The PDK used here is ASAP7 with modified .lib files: the timing, capacitance and power values were changed, while the .lef, .gds and wire RC files are unchanged. All results below are for the modified .lib, and differ from what the original PDK gives.

==> src/rtl/frame_pkg.sv <==
// Shared frame-buffer constants and types used by the label writer and the frame reader.
package frame_pkg;

    localparam int HORIZONTAL  = 320;
    localparam int VERTICAL    = 240;
    localparam int PIXEL_BITS  = 3;
    localparam int NUM_CENTERS = 2 ** PIXEL_BITS;
    localparam int ADDR_BITS   = 17;
    localparam int DIST_BITS   = 10;

    typedef struct packed {
        logic [7:0] r;
        logic [7:0] g;
        logic [7:0] b;
    } rgb_t;

    typedef logic [PIXEL_BITS-1:0] label_t;
    typedef logic [DIST_BITS-1:0]  dist_t;

    typedef enum logic [1:0] {IDLE, CAPTURE, FLUSH, DONE} state_t;

    // Three 8-bit absolute differences sum to at most 765, so 10 bits never overflow.
    function automatic dist_t l1_distance(rgb_t a, rgb_t b);
        logic [7:0] dr;
        logic [7:0] dg;
        logic [7:0] db;
        dr = (a.r > b.r) ? a.r - b.r : b.r - a.r;
        dg = (a.g > b.g) ? a.g - b.g : b.g - a.g;
        db = (a.b > b.b) ? a.b - b.b : b.b - a.b;
        return dist_t'(dr) + dist_t'(dg) + dist_t'(db);
    endfunction

endpackage

==> src/rtl/frame_label_writer_palette_nearest.sv <==
// Palette registers plus a two-stage nearest-centre search (L1 distances, then argmin).
module palette_nearest #(
    parameter int ADDR_BITS = frame_pkg::ADDR_BITS
) (
    input  logic                             i_clk,
    input  logic                             i_rst_n,
    input  logic                             i_pal_we,
    input  logic [frame_pkg::PIXEL_BITS-1:0] i_pal_idx,
    input  logic [23:0]                      i_pal_rgb,
    input  logic                             i_valid,
    input  logic [23:0]                      i_rgb,
    input  logic [ADDR_BITS-1:0]             i_addr,
    output logic                             o_valid,
    output logic [ADDR_BITS-1:0]             o_addr,
    output logic [frame_pkg::PIXEL_BITS-1:0] o_label
);
    import frame_pkg::*;

    rgb_t                 palette_q [NUM_CENTERS];
    rgb_t                 palette_d [NUM_CENTERS];
    dist_t                dist_q    [NUM_CENTERS];
    dist_t                dist_d    [NUM_CENTERS];
    logic                 s1_valid_q, s1_valid_d;
    logic [ADDR_BITS-1:0] s1_addr_q,  s1_addr_d;
    logic                 s2_valid_q, s2_valid_d;
    logic [ADDR_BITS-1:0] s2_addr_q,  s2_addr_d;
    label_t               s2_label_q, s2_label_d;
    label_t               best_idx;
    dist_t                best_dist;

    always_comb begin
        palette_d = palette_q;
        if (i_pal_we) begin
            palette_d[i_pal_idx] = rgb_t'(i_pal_rgb);
        end
    end

    always_comb begin
        s1_valid_d = i_valid;
        s1_addr_d  = i_addr;
        for (int k = 0; k < NUM_CENTERS; k++) begin
            dist_d[k] = l1_distance(rgb_t'(i_rgb), palette_q[k]);
        end
    end

    // Strict less-than keeps the earlier centre on equal distances.
    always_comb begin
        best_idx  = '0;
        best_dist = dist_q[0];
        for (int k = 1; k < NUM_CENTERS; k++) begin
            if (dist_q[k] < best_dist) begin
                best_dist = dist_q[k];
                best_idx  = label_t'(k);
            end
        end
        s2_valid_d = s1_valid_q;
        s2_addr_d  = s1_addr_q;
        s2_label_d = best_idx;
    end

    always_ff @(posedge i_clk) begin
        if (!i_rst_n) begin
            for (int k = 0; k < NUM_CENTERS; k++) begin
                palette_q[k] <= '0;
                dist_q[k]    <= '0;
            end
            s1_valid_q <= 1'b0;
            s1_addr_q  <= '0;
            s2_valid_q <= 1'b0;
            s2_addr_q  <= '0;
            s2_label_q <= '0;
        end else begin
            for (int k = 0; k < NUM_CENTERS; k++) begin
                palette_q[k] <= palette_d[k];
                dist_q[k]    <= dist_d[k];
            end
            s1_valid_q <= s1_valid_d;
            s1_addr_q  <= s1_addr_d;
            s2_valid_q <= s2_valid_d;
            s2_addr_q  <= s2_addr_d;
            s2_label_q <= s2_label_d;
        end
    end

    assign o_valid = s2_valid_q;
    assign o_addr  = s2_addr_q;
    assign o_label = s2_label_q;

endmodule

==> src/rtl/frame_label_writer.sv <==
// Start-frame label writer: 2x2 decimation of a raster RGB stream, palette quantisation,
// and sequential label-memory writes.
module frame_label_writer #(
    parameter int HORIZONTAL = frame_pkg::HORIZONTAL,
    parameter int VERTICAL   = frame_pkg::VERTICAL,
    parameter int ADDR_BITS  = frame_pkg::ADDR_BITS
) (
    input  logic                             i_clk,
    input  logic                             i_rst_n,
    input  logic                             i_start,
    input  logic                             i_valid,
    output logic                             o_ready,
    input  logic [23:0]                      i_rgb,
    input  logic                             i_pal_we,
    input  logic [frame_pkg::PIXEL_BITS-1:0] i_pal_idx,
    input  logic [23:0]                      i_pal_rgb,
    output logic                             o_wr_en,
    output logic [ADDR_BITS-1:0]             o_wr_addr,
    output logic [frame_pkg::PIXEL_BITS-1:0] o_wr_label,
    output logic                             o_busy,
    output logic                             o_done
);
    import frame_pkg::*;

    localparam int X_BITS = $clog2(2 * HORIZONTAL);
    localparam int Y_BITS = $clog2(2 * VERTICAL);
    localparam logic [X_BITS-1:0] X_LAST = X_BITS'(2 * HORIZONTAL - 1);
    localparam logic [Y_BITS-1:0] Y_LAST = Y_BITS'(2 * VERTICAL - 1);

    state_t               state_q, state_d;
    logic [X_BITS-1:0]    x_cnt_q, x_cnt_d;
    logic [Y_BITS-1:0]    y_cnt_q, y_cnt_d;
    logic [ADDR_BITS-1:0] wr_cnt_q, wr_cnt_d;
    logic                 flush_cnt_q, flush_cnt_d;
    logic                 ready_q, ready_d;
    logic                 busy_q, busy_d;
    logic                 done_q, done_d;
    logic                 accept;
    logic                 keep;
    logic                 pal_we;

    assign accept = ready_q & i_valid;
    assign keep   = accept & ~x_cnt_q[0] & ~y_cnt_q[0];
    assign pal_we = (state_q == IDLE) & i_pal_we;

    // Raster order means the running count of kept pixels is already y/2*HORIZONTAL + x/2.
    always_comb begin
        state_d     = state_q;
        x_cnt_d     = x_cnt_q;
        y_cnt_d     = y_cnt_q;
        wr_cnt_d    = wr_cnt_q;
        flush_cnt_d = flush_cnt_q;
        case (state_q)
            IDLE: begin
                if (i_start) begin
                    state_d  = CAPTURE;
                    x_cnt_d  = '0;
                    y_cnt_d  = '0;
                    wr_cnt_d = '0;
                end
            end
            CAPTURE: begin
                if (accept) begin
                    if (keep) begin
                        wr_cnt_d = wr_cnt_q + 1'b1;
                    end
                    if (x_cnt_q == X_LAST) begin
                        x_cnt_d = '0;
                        if (y_cnt_q == Y_LAST) begin
                            y_cnt_d     = '0;
                            state_d     = FLUSH;
                            flush_cnt_d = 1'b0;
                        end else begin
                            y_cnt_d = y_cnt_q + 1'b1;
                        end
                    end else begin
                        x_cnt_d = x_cnt_q + 1'b1;
                    end
                end
            end
            FLUSH: begin
                flush_cnt_d = ~flush_cnt_q;
                if (flush_cnt_q) begin
                    state_d = DONE;
                end
            end
            DONE: begin
                state_d = IDLE;
            end
            default: begin
                state_d = IDLE;
            end
        endcase
        ready_d = (state_d == CAPTURE);
        busy_d  = (state_d == CAPTURE) || (state_d == FLUSH);
        done_d  = (state_d == DONE);
    end

    always_ff @(posedge i_clk) begin
        if (!i_rst_n) begin
            state_q     <= IDLE;
            x_cnt_q     <= '0;
            y_cnt_q     <= '0;
            wr_cnt_q    <= '0;
            flush_cnt_q <= 1'b0;
            ready_q     <= 1'b0;
            busy_q      <= 1'b0;
            done_q      <= 1'b0;
        end else begin
            state_q     <= state_d;
            x_cnt_q     <= x_cnt_d;
            y_cnt_q     <= y_cnt_d;
            wr_cnt_q    <= wr_cnt_d;
            flush_cnt_q <= flush_cnt_d;
            ready_q     <= ready_d;
            busy_q      <= busy_d;
            done_q      <= done_d;
        end
    end

    palette_nearest #(
        .ADDR_BITS(ADDR_BITS)
    ) u_nearest (
        .i_clk     (i_clk),
        .i_rst_n   (i_rst_n),
        .i_pal_we  (pal_we),
        .i_pal_idx (i_pal_idx),
        .i_pal_rgb (i_pal_rgb),
        .i_valid   (keep),
        .i_rgb     (i_rgb),
        .i_addr    (wr_cnt_q),
        .o_valid   (o_wr_en),
        .o_addr    (o_wr_addr),
        .o_label   (o_wr_label)
    );

    assign o_ready = ready_q;
    assign o_busy  = busy_q;
    assign o_done  = done_q;

endmodule

==> config.mk <==
export PLATFORM = asap7
export DESIGN_NAME = frame_label_writer
export DESIGN_NICKNAME = d
export VERILOG_FILES = /design/src/rtl/frame_pkg.sv /design/src/rtl/frame_label_writer_palette_nearest.sv /design/src/rtl/frame_label_writer.sv
export SDC_FILE = /design/constraint.sdc
export NUM_CORES = 2
export LEC_CHECK = 0
export BC_NLDM_LIB_FILES = /design/modified/asap7sc7p5t_AO_RVT_FF_nldm_211120.lib /design/modified/asap7sc7p5t_INVBUF_RVT_FF_nldm_220122.lib /design/modified/asap7sc7p5t_OA_RVT_FF_nldm_211120.lib /design/modified/asap7sc7p5t_SIMPLE_RVT_FF_nldm_211120.lib /design/modified/asap7sc7p5t_SEQ_RVT_FF_nldm_220123.lib
export BUFFER_PORTS_ARGS = -buffer_cell BUFx2_ASAP7_75t_R
export CAP_MARGIN = 20
export CORE_MARGIN = 1
export CORE_UTILIZATION = 58
export CORNER = BC
export CTS_CLUSTER_DIAMETER = 50
export DETAILED_ROUTE_END_ITERATION = 16
export PLACE_DENSITY = 0.73
export SLEW_MARGIN = 20
export SYNTH_ARGS = -nofsm -noshare
export SYNTH_HDL_FRONTEND = slang
export SYNTH_SLANG_ARGS = --single-unit
==> constraint.sdc <==
# times in ps, capacitances in fF
create_clock -name i_clk -period 1130 [get_ports i_clk]
set_input_delay 169.5 -clock i_clk [delete_from_list [all_inputs] [get_ports i_clk]]
set_output_delay 169.5 -clock i_clk [all_outputs]
set_load 1 [all_outputs]
==> asap7_excerpts/config.mk <==
# Excerpt of asap7/config.mk
# The design's config.mk overrides what is set with ?=.
export DONT_USE_CELLS          = *x1p*_ASAP7* *xp*_ASAP7*
export DONT_USE_CELLS          += SDF* ICG*
export MIN_ROUTING_LAYER       ?= M2
export MIN_CLK_ROUTING_LAYER   ?= M4
export MAX_ROUTING_LAYER       ?= M7
==> asap7_excerpts/tech.lef <==
# Excerpt of asap7/lef/asap7_tech_1x_201209.lef
LAYER M2
  TYPE ROUTING ;
  DIRECTION HORIZONTAL ;
  WIDTH 0.018 ;
  PITCH 0.045 0.036 ;
END M2
LAYER M3
  TYPE ROUTING ;
  DIRECTION VERTICAL ;
  PITCH 0.036 ;
  WIDTH 0.018 ;
END M3
LAYER M4
  TYPE ROUTING ;
  DIRECTION HORIZONTAL ;
  PITCH 0.048 ;
  WIDTH 0.024 ;
END M4
LAYER M5
  TYPE ROUTING ;
  DIRECTION VERTICAL ;
  PITCH 0.048 ;
  WIDTH 0.024 ;
END M5
LAYER M6
  TYPE ROUTING ;
  DIRECTION HORIZONTAL ;
  PITCH 0.064 ;
  WIDTH 0.032 ;
END M6
LAYER M7
  TYPE ROUTING ;
  DIRECTION VERTICAL ;
  PITCH 0.064 ;
  WIDTH 0.032 ;
  TYPE ROUTING ;
  DIRECTION VERTICAL ;
END M7
# Excerpt of asap7/lef/asap7sc7p5t_28_R_1x_220121a.lef
SITE asap7sc7p5t
  CLASS CORE ;
  SIZE 0.054 BY 0.270 ;
END asap7sc7p5t
==> asap7_excerpts/setRC.tcl <==
# Excerpt of asap7/setRC.tcl
# kohm/um and fF/um, for estimates until the routed wires are extracted.
set_layer_rc -layer M2 -resistance 4.62311E-02 -capacitance 1.84542E-01
set_layer_rc -layer M3 -resistance 3.63251E-02 -capacitance 1.53955E-01
set_layer_rc -layer M4 -resistance 2.03083E-02 -capacitance 1.89434E-01
set_layer_rc -layer M5 -resistance 1.93005E-02 -capacitance 1.71593E-01
set_layer_rc -layer M6 -resistance 1.18619E-02 -capacitance 1.76146E-01
set_layer_rc -layer M7 -resistance 1.25311E-02 -capacitance 1.47030E-01
set_wire_rc -signal -resistance 3.23151E-02 -capacitance 1.73323E-01
set_wire_rc -clock -resistance 5.13971E-02 -capacitance 1.44549E-01
==> asap7_excerpts/modified/cells.lib <==
/* modified .lib (not the original values) */
/* Excerpt of the modified library that the flow read. It holds, for a selection of cell families,
   the type with the most instances after synthesis. Some cells of the worst setup path after
   synthesis are included. Some of that path's arcs have their delay table, with only the index
   points near the path's slews and loads. Of an arc's conditions, only those that set its delay on
   the path are kept. Further tables are examples, with their first few index points only. Units and
   nominal conditions, the same in each file, are given once. Other cells, attributes and tables are
   omitted. */
/* /design/modified/asap7sc7p5t_AO_RVT_FF_nldm_211120.lib (modified) */
library (asap7sc7p5t_AO_RVT_FF_nldm_211120) {
  delay_model : table_lookup;
  capacitive_load_unit (1,ff);
  leakage_power_unit : "1pW";
  time_unit : "1ps";
  voltage_unit : "1V";
  input_threshold_pct_fall : 50;
  input_threshold_pct_rise : 50;
  nom_voltage : 0.77;
  output_threshold_pct_fall : 50;
  output_threshold_pct_rise : 50;
  slew_lower_threshold_pct_fall : 10;
  slew_lower_threshold_pct_rise : 10;
  slew_upper_threshold_pct_fall : 90;
  slew_upper_threshold_pct_rise : 90;
  lu_table_template (delay_template_7x7_x1) {
    variable_1 : input_net_transition;
    variable_2 : total_output_net_capacitance;
  }
  cell (AO21x1_ASAP7_75t_R) {
    area : 0.08748;
    leakage_power () {
      value : 80.3748;
    }
    pin (Y) {
      direction : output;
      function : "(A1 * A2) + (B)";
    }
    pin (A1) {
      direction : input;
      capacitance : 0.75021;
    }
    pin (A2) {
      direction : input;
      capacitance : 0.767349;
    }
    pin (B) {
      direction : input;
      capacitance : 0.7677;
    }
  }
  cell (AOI221x1_ASAP7_75t_R) {
    area : 0.20412;
    pin (Y) {
      direction : output;
      function : "(!A1 * !B1 * !C) + (!A1 * !B2 * !C) + (!A2 * !B1 * !C) + (!A2 * !B2 * !C)";
      timing () {
        related_pin : "B1";
        timing_sense : negative_unate;
        timing_type : combinational;
        when : "(A1 * !A2 * B2 * !C)";
        cell_rise (delay_template_7x7_x1) {
          index_1 ("20, 40");
          index_2 ("2.88, 5.76");
          values ( \
            "21.8102, 32.9918", \
            "26.0269, 37.8865" \
          );
        }
      }
    }
    pin (A1) {
      direction : input;
      capacitance : 1.18055;
    }
    pin (A2) {
      direction : input;
      capacitance : 1.12495;
    }
    pin (B1) {
      direction : input;
      capacitance : 1.18345;
    }
    pin (B2) {
      direction : input;
      capacitance : 1.13401;
    }
    pin (C) {
      direction : input;
      capacitance : 1.15354;
    }
  }
}
/* /design/modified/asap7sc7p5t_INVBUF_RVT_FF_nldm_220122.lib (modified) */
library (asap7sc7p5t_INVBUF_RVT_FF_nldm_211120) {
  lu_table_template (delay_template_7x7_x1) {
    variable_1 : input_net_transition;
    variable_2 : total_output_net_capacitance;
  }
  cell (BUFx2_ASAP7_75t_R) {
    area : 0.0729;
    leakage_power () {
      value : 129.598;
    }
    pin (Y) {
      direction : output;
      function : "A";
    }
    pin (A) {
      direction : input;
      capacitance : 0.478945;
    }
  }
  cell (BUFx3_ASAP7_75t_R) {
    area : 0.08748;
    pin (Y) {
      direction : output;
      function : "A";
      timing () {
        related_pin : "A";
        timing_sense : positive_unate;
        timing_type : combinational;
        cell_fall (delay_template_7x7_x1) {
          index_1 ("20, 40, 80");
          index_2 ("2.88, 5.76, 11.52, 23.04");
          values ( \
            "15.1547, 17.3807, 21.3269, 28.7746", \
            "19.0187, 21.3435, 25.3673, 32.8503", \
            "24.4348, 26.8919, 31.0101, 38.5507" \
          );
        }
      }
    }
    pin (A) {
      direction : input;
      capacitance : 0.575616;
    }
  }
  cell (INVx1_ASAP7_75t_R) {
    area : 0.04374;
    leakage_power () {
      value : 31.3116;
    }
    pin (Y) {
      direction : output;
      function : "!A";
      timing () {
        related_pin : "A";
        timing_sense : negative_unate;
        timing_type : combinational;
        cell_rise (delay_template_7x7_x1) {
          index_1 ("5, 10, 20");
          index_2 ("0.72, 1.44");
          values ( \
            "6.12619, 8.45559", \
            "7.86955, 10.4392", \
            "10.3367, 13.75" \
          );
        }
      }
    }
    pin (A) {
      direction : input;
      capacitance : 0.758925;
    }
  }
}
/* /design/modified/asap7sc7p5t_OA_RVT_FF_nldm_211120.lib (modified) */
library (asap7sc7p5t_OA_RVT_FF_nldm_211120) {
  lu_table_template (delay_template_7x7_x1) {
    variable_1 : input_net_transition;
    variable_2 : total_output_net_capacitance;
  }
  power_lut_template (power_template_7x7_x1) {
    variable_1 : input_transition_time;
    variable_2 : total_output_net_capacitance;
  }
  cell (OA211x2_ASAP7_75t_R) {
    area : 0.11664;
    leakage_power () {
      value : 131.844;
    }
    pin (Y) {
      direction : output;
      function : "(A1 * B * C) + (A2 * B * C)";
      timing () {
        related_pin : "C";
        timing_sense : positive_unate;
        timing_type : combinational;
        when : "(A1 * A2 * B)";
        cell_fall (delay_template_7x7_x1) {
          index_1 ("5, 10");
          index_2 ("1.44, 2.88");
          values ( \
            "23.3436, 25.8414", \
            "24.6567, 27.1659" \
          );
        }
      }
      internal_power () {
        related_pin : "C";
        when : "(!A1 * A2 * B)";
        rise_power (power_template_7x7_x1) {
          index_1 ("5, 10, 20");
          index_2 ("1.44, 2.88, 5.76");
          values ( \
            "0.268477, 0.275495, 0.286298", \
            "0.265987, 0.272768, 0.283664", \
            "0.262897, 0.268626, 0.271967" \
          );
        }
      }
    }
    pin (A1) {
      direction : input;
      capacitance : 0.584459;
    }
    pin (A2) {
      direction : input;
      capacitance : 0.616053;
    }
    pin (B) {
      direction : input;
      capacitance : 0.471978;
    }
    pin (C) {
      direction : input;
      capacitance : 0.483042;
    }
  }
}
/* /design/modified/asap7sc7p5t_SIMPLE_RVT_FF_nldm_211120.lib (modified) */
library (asap7sc7p5t_SIMPLE_RVT_FF_nldm_250407) {
  lu_table_template (delay_template_7x7) {
    variable_1 : input_net_transition;
    variable_2 : total_output_net_capacitance;
  }
  power_lut_template (power_template_7x7) {
    variable_1 : input_transition_time;
    variable_2 : total_output_net_capacitance;
  }
  cell (AND2x2_ASAP7_75t_R) {
    area : 0.08748;
    cell_leakage_power : 124.29;
    leakage_power () {
      value : 124.29;
    }
    pin (Y) {
      direction : output;
      function : "(A * B)";
    }
    pin (A) {
      direction : input;
      capacitance : 0.508974;
    }
    pin (B) {
      direction : input;
      capacitance : 0.51931;
    }
  }
  cell (AND4x1_ASAP7_75t_R) {
    area : 0.10206;
    pin (Y) {
      direction : output;
      function : "(A * B * C * D)";
      timing () {
        related_pin : "A";
        timing_sense : positive_unate;
        timing_type : combinational;
        cell_rise (delay_template_7x7) {
          index_1 ("10, 20");
          index_2 ("0.72, 1.44");
          values ( \
            "19.7881, 22.6144", \
            "22.3274, 25.1409" \
          );
        }
      }
    }
    pin (A) {
      direction : input;
      capacitance : 0.591831;
    }
    pin (B) {
      direction : input;
      capacitance : 0.552473;
    }
    pin (C) {
      direction : input;
      capacitance : 0.5509;
    }
    pin (D) {
      direction : input;
      capacitance : 0.56705;
    }
  }
  cell (MAJx2_ASAP7_75t_R) {
    area : 0.13122;
    cell_leakage_power : 201.222;
    leakage_power () {
      value : 201.222;
    }
    pin (Y) {
      direction : output;
      function : "(A * B) + (A * C) + (B * C)";
      timing () {
        related_pin : "A";
        timing_sense : positive_unate;
        timing_type : combinational;
        cell_rise (delay_template_7x7) {
          index_1 ("5, 10");
          index_2 ("1.44, 2.88, 5.76");
          values ( \
            "15.2387, 17.5963, 21.6295", \
            "16.5631, 18.9171, 22.9405" \
          );
        }
      }
    }
    pin (A) {
      direction : input;
      capacitance : 0.772304;
    }
    pin (B) {
      direction : input;
      capacitance : 1.46332;
    }
    pin (C) {
      direction : input;
      capacitance : 1.26016;
    }
  }
  cell (NAND2x1_ASAP7_75t_R) {
    area : 0.08748;
    cell_leakage_power : 68.6414;
    leakage_power () {
      value : 68.6414;
    }
    pin (Y) {
      direction : output;
      function : "(!A) + (!B)";
      timing () {
        related_pin : "A";
        timing_sense : negative_unate;
        timing_type : combinational;
        cell_rise (delay_template_7x7) {
          index_1 ("5, 10, 20");
          index_2 ("0.72, 1.44");
          values ( \
            "5.35091, 6.73247", \
            "6.48185, 7.87166", \
            "8.48307, 10.1367" \
          );
        }
      }
    }
    pin (A) {
      direction : input;
      capacitance : 0.873974;
    }
    pin (B) {
      direction : input;
      capacitance : 0.875246;
    }
  }
  cell (NOR2x1_ASAP7_75t_R) {
    area : 0.08748;
    cell_leakage_power : 44.9554;
    leakage_power () {
      value : 44.9554;
    }
    pin (Y) {
      direction : output;
      function : "(!A * !B)";
    }
    pin (A) {
      direction : input;
      capacitance : 0.893341;
    }
    pin (B) {
      direction : input;
      capacitance : 0.905436;
    }
  }
  cell (NOR3x1_ASAP7_75t_R) {
    area : 0.16038;
    pin (Y) {
      direction : output;
      function : "(!A * !B * !C)";
      timing () {
        related_pin : "C";
        timing_sense : negative_unate;
        timing_type : combinational;
        cell_fall (delay_template_7x7) {
          index_1 ("20, 40");
          index_2 ("0.72, 1.44, 2.88");
          values ( \
            "13.7753, 15.7777, 19.3836", \
            "18.0373, 20.5815, 25.0384" \
          );
        }
      }
    }
    pin (A) {
      direction : input;
      capacitance : 1.17689;
    }
    pin (B) {
      direction : input;
      capacitance : 1.14512;
    }
    pin (C) {
      direction : input;
      capacitance : 1.1129;
    }
  }
  cell (OR2x2_ASAP7_75t_R) {
    area : 0.08748;
    cell_leakage_power : 98.2551;
    leakage_power () {
      value : 98.2551;
    }
    pin (Y) {
      direction : output;
      function : "(A) + (B)";
    }
    pin (A) {
      direction : input;
      capacitance : 0.637272;
    }
    pin (B) {
      direction : input;
      capacitance : 0.634967;
    }
  }
  cell (OR3x2_ASAP7_75t_R) {
    area : 0.10206;
    pin (Y) {
      direction : output;
      function : "(A) + (B) + (C)";
      timing () {
        related_pin : "B";
        timing_sense : positive_unate;
        timing_type : combinational;
        cell_fall (delay_template_7x7) {
          index_1 ("5, 10, 20, 40");
          index_2 ("2.88, 5.76, 11.52");
          values ( \
            "30.5824, 35.9592, 44.9977", \
            "31.7891, 37.172, 46.2141", \
            "34.3392, 39.7251, 48.7675", \
            "39.1542, 44.604, 53.6687" \
          );
        }
      }
    }
    pin (A) {
      direction : input;
      capacitance : 0.726574;
    }
    pin (B) {
      direction : input;
      capacitance : 0.680579;
    }
    pin (C) {
      direction : input;
      capacitance : 0.714183;
    }
  }
  cell (XNOR2x1_ASAP7_75t_R) {
    area : 0.17496;
    pin (Y) {
      direction : output;
      function : "(A * B) + (!A * !B)";
      timing () {
        related_pin : "A";
        timing_sense : positive_unate;
        timing_type : combinational;
        when : "B";
        cell_rise (delay_template_7x7) {
          index_1 ("20, 40, 80");
          index_2 ("0.72, 1.44, 2.88");
          values ( \
            "17.9446, 19.3529, 21.7633", \
            "21.5754, 22.998, 25.4606", \
            "26.4758, 27.9726, 30.4737" \
          );
        }
      }
    }
    pin (A) {
      direction : input;
      capacitance : 1.81572;
    }
    pin (B) {
      direction : input;
      capacitance : 1.83518;
    }
  }
  cell (XNOR2x2_ASAP7_75t_R) {
    area : 0.16038;
    cell_leakage_power : 151.278;
    leakage_power () {
      value : 151.278;
    }
    pin (Y) {
      direction : output;
      function : "(A * B) + (!A * !B)";
      internal_power () {
        related_pin : "B";
        rise_power (power_template_7x7) {
          index_1 ("5, 10, 20");
          index_2 ("1.44, 2.88, 5.76");
          values ( \
            "1.4222, 1.44464, 1.46369", \
            "1.40861, 1.42971, 1.44993", \
            "1.40038, 1.4219, 1.4423" \
          );
        }
      }
    }
    pin (A) {
      direction : input;
      capacitance : 1.16882;
    }
    pin (B) {
      direction : input;
      capacitance : 1.09549;
    }
  }
}
/* /design/modified/asap7sc7p5t_SEQ_RVT_FF_nldm_220123.lib (modified) */
library (asap7sc7p5t_SEQ_RVT_FF_nldm_220123) {
  lu_table_template (delay_template_7x7) {
    variable_1 : input_net_transition;
    variable_2 : total_output_net_capacitance;
  }
  power_lut_template (passive_power_template_7x1) {
    variable_1 : input_transition_time;
  }
  cell (DFFHQNx1_ASAP7_75t_R) {
    area : 0.2916;
    leakage_power () {
      value : 106.996;
    }
    pin (QN) {
      direction : output;
      function : "IQN";
      timing () {
        related_pin : "CLK";
        timing_sense : non_unate;
        timing_type : rising_edge;
        cell_rise (delay_template_7x7) {
          index_1 ("5, 10, 20");
          index_2 ("2.88, 5.76, 11.52");
          values ( \
            "48.0622, 58.3639, 76.3968", \
            "49.8016, 60.1265, 78.1742", \
            "52.7379, 63.0413, 81.0728" \
          );
        }
      }
    }
    pin (CLK) {
      direction : input;
      capacitance : 0.52201;
      internal_power () {
        when : "(!D * !QN)";
        fall_power (passive_power_template_7x1) {
          index_1 ("5, 10, 20");
          values ( \
            "0.613148, 0.608199, 0.603794" \
          );
        }
      }
    }
    pin (D) {
      direction : input;
      capacitance : 0.62135;
    }
    ff (IQN,IQNN) {
      clocked_on : "CLK";
      next_state : "!D";
    }
  }
}
Results with the modified .lib:
* Yosys cells after proc, flatten, opt, wreduce, memory -nomap -nowiden
Memories as Yosys holds them, arrays and structs flattened. Index checks and enable logic that the tools add are counted.
Operators by class: muxes and demuxes 73, eq/ne operators 13, add/sub/neg operators 67, bitwise gates (word level) 16, order comparisons 33, reductions and logical operators 9
Operator list (count):
- subtractor 8 bit | 48
- bitwise mux 192 bit | 1
- > comparator 8 bit | 24
- two-way mux 8 bit | 24
- two-way mux 10 bit | 17
- adder 10 x 8 -> 10 bit | 8
- adder 8 x 8 -> 9 bit | 8
- demux 24 bit (select 3 bit) | 1
- less-than comparator 10 bit | 7
- two-way mux 17 bit | 3
- two-way mux 9 bit | 4
- case mux 17 bit (2 select lines) | 1
- two-way mux 24 bit | 1
- case mux 10 bit (2 select lines) | 1
- case mux 9 bit (2 select lines) | 1
- adder 17 x 1 -> 17 bit (second input constant) | 1
- two-way mux 2 bit | 7
- two-way mux 3 bit | 4
- AND reduction 4 bit | 3
- adder 10 x 1 -> 10 bit (second input constant) | 1
- equality test 10 bit (second input constant) | 1
- adder 9 x 1 -> 9 bit (second input constant) | 1
- equality test 9 bit (second input constant) | 1
- equality test 2 bit (second input constant) | 4
- other kinds (17) | 39
Word-level totals: output and inout bits 24, memories 1, logic and storage cells 249, register bits 273, RAM bits 80, bits of input ports 56
Memory list:
- u_nearest.dist_q | words 8, width 10, rd ports 8, clocked after Yosys merged registers in 0, wr ports 8, line frame_label_writer_palette_nearest.sv:21 | dist_t dist_q [NUM_CENTERS];

* Longest topological paths before layout
An unclocked memory read counts as a cell.
depth after elaboration 15, gate-level depth with buffers 39, mapped depth without buffers 31

* Cells and area by module
From an unflattened synthesis, not the netlist that was laid out.
Second synthesis, totals: cell total of the unflattened synthesis 4443, area, all modules 515.432 sq um
By module, submodules not included:
- palette_nearest | cells each 4176, seq. area each 90.688 sq um, times used 1, area an instance 482.336 sq um
- frame_label_writer | cells each 267, seq. area each 12.247 sq um, times used 1, area an instance 33.097 sq um

* Least setup slack after synthesis
Ideal clock, no wire load.
path type reg-to-reg, start point memory u_nearest.dist_q[0][8] in the netlist's numbering, end point register u_nearest.s2_label_q[0], in the netlist u_nearest.o_label[0], path buffers 6, data required time 1113.0 ps, library setup time 17.0 ps, arrival 843.6 ps, setup slack 269.4 ps, period minus slack after synthesis 860.6 ps, stages on the path, launching flop included 38, path through DFFHQNx1 XNOR2x1 AND4x1 AND3x2 AOI211x1 BUFx3 AO221x1 AO21x1 OR4x1 AO211x2 AOI221x1 NOR3x1 OR5x1 AOI21x1 OAI21x1 BUFx4f OAI21x1 AND4x1 [... 2 more ...] BUFx3 NAND2x1 AO33x2 AO211x2 AOI21x1 BUFx3 OR3x2 AND3x1 OR4x1 AO32x1 BUFx6f AOI21x1 BUFx6f OAI21x1 OA211x2 OA211x2 AO211x2 NAND2x1
RTL lines:
- start, declared | line frame_label_writer_palette_nearest.sv:21
- end signal, assigned | line frame_label_writer_palette_nearest.sv:81 | s2_label_q <= s2_label_d;
- end, declared | line frame_label_writer_palette_nearest.sv:27 | label_t s2_label_q, s2_label_d;

* Use of the excerpt's cells after synthesis
Instances and area:
- INVx1 | count 439, total area 19.202 sq um
- BUFx2 | count 415, total area 30.254 sq um
- DFFHQNx1 | count 353, total area 102.935 sq um
- NAND2x1 | count 337, total area 29.481 sq um
- OA211x2 | count 324, total area 37.791 sq um
- AO21x1 | count 308, total area 26.944 sq um
- NOR2x1 | count 235, total area 20.558 sq um
- MAJx2 | count 224, total area 29.393 sq um
- XNOR2x2 | count 220, total area 35.284 sq um
- AND2x2 | count 164, total area 14.347 sq um
- OR2x2 | count 132, total area 11.547 sq um
- AND4x1 | count 62, total area 6.328 sq um
- NOR3x1 | count 8, total area 1.283 sq um
- BUFx3 | count 6, total area 0.525 sq um
- AOI221x1 | count 2, total area 0.408 sq um
- XNOR2x1 | count 2, total area 0.350 sq um
- OR3x2 | count 2, total area 0.204 sq um
- other types (30) | count 1090, total area 142.432 sq um
- all cells | count 4323, total area 509.265 sq um

* Slew, load and delay along the worst setup path after synthesis
Ideal clock, no wire load.
Launch: path type reg-to-reg, clock arrival at the launching flip-flop 0.0 ps
Arc by arc:
- DFFHQNx1 | arc CLK to QN, edges rise to rise, slew at the input 0.0 ps, fanout 6, load capacitance 4.91 fF, cell delay 53.6 ps
- XNOR2x1 | arc A to Y, edges rise to rise, slew at the input 42.1 ps, fanout 1, load capacitance 0.59 fF, cell delay 21.6 ps
- AND4x1 | arc A to Y, edges rise to rise, slew at the input 16.7 ps, fanout 2, load capacitance 1.07 fF, cell delay 22.9 ps
- AND3x2 | arc A to Y, edges rise to rise, slew at the input 12.3 ps, fanout 2, load capacitance 2.32 fF, cell delay 23.0 ps
- AOI211x1 | arc A2 to Y, edges rise to fall, slew at the input 12.8 ps, fanout 2, load capacitance 1.09 fF, cell delay 15.7 ps
- BUFx3 | arc A to Y, edges fall to fall, slew at the input 21.0 ps, fanout 10, load capacitance 7.00 fF, cell delay 18.4 ps
- AO221x1 | arc C to Y, edges fall to fall, slew at the input 12.3 ps, fanout 2, load capacitance 2.24 fF, cell delay 28.1 ps
- AO21x1 | arc A1 to Y, edges fall to fall, slew at the input 17.0 ps, fanout 1, load capacitance 0.68 fF, cell delay 18.0 ps
- OR4x1 | arc B to Y, edges fall to fall, slew at the input 7.3 ps, fanout 4, load capacitance 2.67 fF, cell delay 35.4 ps
- AO211x2 | arc B to Y, edges fall to fall, slew at the input 22.5 ps, fanout 10, load capacitance 6.56 fF, cell delay 28.9 ps
- AOI221x1 | arc B1 to Y, edges fall to rise, slew at the input 20.7 ps, fanout 4, load capacitance 3.11 fF, cell delay 22.8 ps
- NOR3x1 | arc C to Y, edges rise to fall, slew at the input 36.4 ps, fanout 2, load capacitance 1.75 fF, cell delay 20.6 ps
- [... 14 more ...]
- OR3x2 | arc B to Y, edges fall to fall, slew at the input 11.6 ps, fanout 4, load capacitance 3.10 fF, cell delay 32.6 ps
- AND3x1 | arc B to Y, edges fall to fall, slew at the input 16.5 ps, fanout 1, load capacitance 0.70 fF, cell delay 13.9 ps
- OR4x1 | arc D to Y, edges fall to fall, slew at the input 6.3 ps, fanout 1, load capacitance 0.62 fF, cell delay 28.8 ps
- AO32x1 | arc A3 to Y, edges fall to fall, slew at the input 10.7 ps, fanout 1, load capacitance 1.10 fF, cell delay 25.0 ps
- BUFx6f | arc A to Y, edges fall to fall, slew at the input 10.8 ps, fanout 10, load capacitance 10.89 fF, cell delay 14.5 ps
- AOI21x1 | arc B to Y, edges fall to rise, slew at the input 10.4 ps, fanout 9, load capacitance 6.43 fF, cell delay 24.4 ps
- BUFx6f | arc A to Y, edges rise to rise, slew at the input 42.8 ps, fanout 10, load capacitance 9.31 fF, cell delay 18.6 ps
- OAI21x1 | arc A2 to Y, edges rise to fall, slew at the input 11.2 ps, fanout 1, load capacitance 0.62 fF, cell delay 6.0 ps
- OA211x2 | arc A2 to Y, edges fall to fall, slew at the input 8.0 ps, fanout 1, load capacitance 0.47 fF, cell delay 18.2 ps
- OA211x2 | arc C to Y, edges fall to fall, slew at the input 7.6 ps, fanout 1, load capacitance 1.21 fF, cell delay 23.6 ps
- AO211x2 | arc A1 to Y, edges fall to fall, slew at the input 9.2 ps, fanout 3, load capacitance 2.54 fF, cell delay 20.0 ps
- NAND2x1 | arc A to Y, edges fall to rise, slew at the input 10.8 ps, fanout 1, load capacitance 0.62 fF, cell delay 6.4 ps
At the end point: arrival 843.6 ps, data required time 1113.0 ps, setup slack 269.4 ps

Results with the modified .lib:
==> results.ini <==
[run_status]
status=completed

[pwr]
p_per_area_mw_per_mm2=6920
peakVddDrop_uv=6530
p_leak_nw=372

[yosys]
ys_seq_area_share_pct=20.2
synth_nets=4491
synth.top_cell.area_share_pct=20.2
synthArstFlopShare_pct=0
synth.area.top_cells=DFFHQNx1 (20%), OA211x2 (7.4%), XNOR2x2 (6.9%)
ys_types=47
ys.flop_type=DFFHQNx1
syn_inst=4323
post-synth-top-count-cell=INVx1
yosysWarnings=1
synth-seq-cells=353
yosysTopAreaCell=DFFHQNx1
syn_area_um2=509
yosys-top-cells-count=INVx1 (439), BUFx2 (415), DFFHQNx1 (353)
avgSynthCellArea_um2=0.118

[placement]
placed_cell_area_um2=493
portBuffers=79
dp_slack_ps=108
hpwlAfterDp_um=8800
routabilityCongestion=0.637
dpl.cell_count=4268

[clock_tree]
clk_latency_ps=63
cts.sinks=353
cts_resized=0
hold_buffers=0
clockBufferDepth=3
ctsRootBufferMaster=BUFx8
path_clk_slew_ps=13
tritoncts=built
htreeDepth=1
postCtsSetupRepairBufs=0
cts-buffers-inserted=24

[timing]
drv_slew=0
clock.fmax_ghz=0.974
fin_ws_ps=104
hold_viol_final=0
fin_crit_sh_pct=90.8
fin_setup_tns_ps=0
skew_ps=9.61
finalCriticalPeriod_ps=1026
tightest_slew_ps=232
setup_viol=0
rsz0062_at_grt=no
relSlewSlack_pct=27.6

[detailed_routing]
drt_iter0_drc=1243
vias=37100
wl_per_cell_um=2.75
drc=0
drt_pass1_iterations=5
final_antenna_net_count=0
viasPerCell=8.60
drt-total-wl_um=11900

[cells_and_area]
final_design_area_no_fill_um2=504
nets=4189
n_antenna_cell=0
final_cells=4312
area_growth_pct=-1.02
drive_gt1_share_pct=38.9

[die]
rows=109
die-height_um=31.6
core_area_um2=871
dieArea_mm2=0.00100
start_util_pct=58.5
fp.dieW_um=31.6
io_pins=80

[grt]
grt_pass1_wl_um=17700
gr-usage-all-layers_pct=13.8
grt_max_degree=81
grt_pass1_vias=31300
grt.overflow.total=0

[min_path]
hp-class=flop to flop

[setup_path]
cp.required_ps=1180
start_kind=flop
crit_fanout=19
cp.arrival_ps=1076
end_kind=flop
cp_slowest_cell=DFFHQNx1
critPathKind=flop to flop
critPathMaxStageDelay_ps=59

[job]
maxCapViolations=0

==> final timing paths <==
path | slack, ps | end | cells after the start | from
max | 104 | u_nearest.o_label[0]$_SDFF_PN0_ | 33 | u_nearest.dist_q[0][9]$_SDFF_PN0_
min | 32 | u_nearest.o_addr[11]$_SDFF_PN0_ | 1 | u_nearest.s1_addr_q[11]$_SDFF_PN0_
max reg2reg | 104 | u_nearest.o_label[0]$_SDFF_PN0_ | 33 | u_nearest.dist_q[0][9]$_SDFF_PN0_
min reg2reg | 32 | u_nearest.o_addr[11]$_SDFF_PN0_ | 1 | u_nearest.s1_addr_q[11]$_SDFF_PN0_
==> layout by cell type (no fill, tap or decap), drive strengths merged, types with 8 or more instances in the layout <==
master and n:
INV 451, DFFHQN 353, NAND2 337, OA211 324, AO21 311, NOR2 235, MAJ 224, XNOR2 222
XOR2 166, AND2 165, OA21 147, OR2 132, BUF 127, OR3 123, FA 112, AND3 106
OAI21 69, AO221 65, AO32 63, AND4 62, AOI21 52, OR4 50, AO22 22, AOI211 21
AO211 18, OA22 13, OAI22 13, OR5 12, NAND3 9, NOR3 8, AND5 8
==> report_power, final <==
part / switching, W / total (W) / leakage, nW / internal (W)
Combinational: 0.00143 / 0.00252 / 317 / 0.00109
Clock: 0.000208 / 0.000409 / 13.5 / 0.000201
Sequential: 0.0000730 / 0.000558 / 40.9 / 0.000485
Total: 0.00171 / 0.00349 / 372 / 0.00178
==> critical path, delay by kind of cell (launching register included) <==
kind                   cells  cell delay, ps
AO/OA/AOI/OAI             14             448
flip-flops                 1              59
XOR/XNOR                   2              46
AND/OR/NAND/NOR           15             401
buffers and inverters      2              49
==> routing by layer <==
metal,track usage [%],vias up,wire length (µm)
M3,29.3,2441,6050
M2,33.2,20600,4270
M7,0,-,0
M5,1.84,2,226
M4,2.06,150,1300
M1,-,13900,-
M6,0,0,3
==> kinds of logic after synthesis <==
family | Yosys count | share of synthesized area (%)
flip-flops | 353 | 20.2
AND/OR/NAND/NOR | 1247 | 22.2
XOR/XNOR | 388 | 12.2
adder cells (fa/ha/maj) | 336 | 10.3
buffers and inverters | 867 | 10.0
AO/OA/AOI/OAI | 1132 | 25.1
==> flip-flops by register name, indices dropped and copies added, names as in the netlist, 2 cells and up <==
signal               count
state_q                  2
u_nearest.dist_q        80
u_nearest.o_addr        17
u_nearest.o_label        3
u_nearest.palette_q    192
u_nearest.s1_addr_q     17
wr_cnt_q                17
x_cnt_q                 10
y_cnt_q                  9
==> through the flow <==
step	util, %	total power, W	hold slack [ps]
after global placement	56.6	0.00305	35.4
after global routing	57.9	0.00360	33.6
after detailed placement	56.6	0.00307	35.5
final	57.9	0.00349	31.7
after CTS	57.9	0.00347	29.5
after floorplan	-	0.00294	35.1
==> final cells by class <==
type	count	area (µm²)
clock buffer	27	8.00
clock inverter	17	2.93
fill	4707	367
inverter	439	19.2
multi-input combinational	3103	355
sequential	353	103
tap	273	7.96
timing repair buffer	100	7.61
No activity file was read; power rests on OpenSTA's default activity.
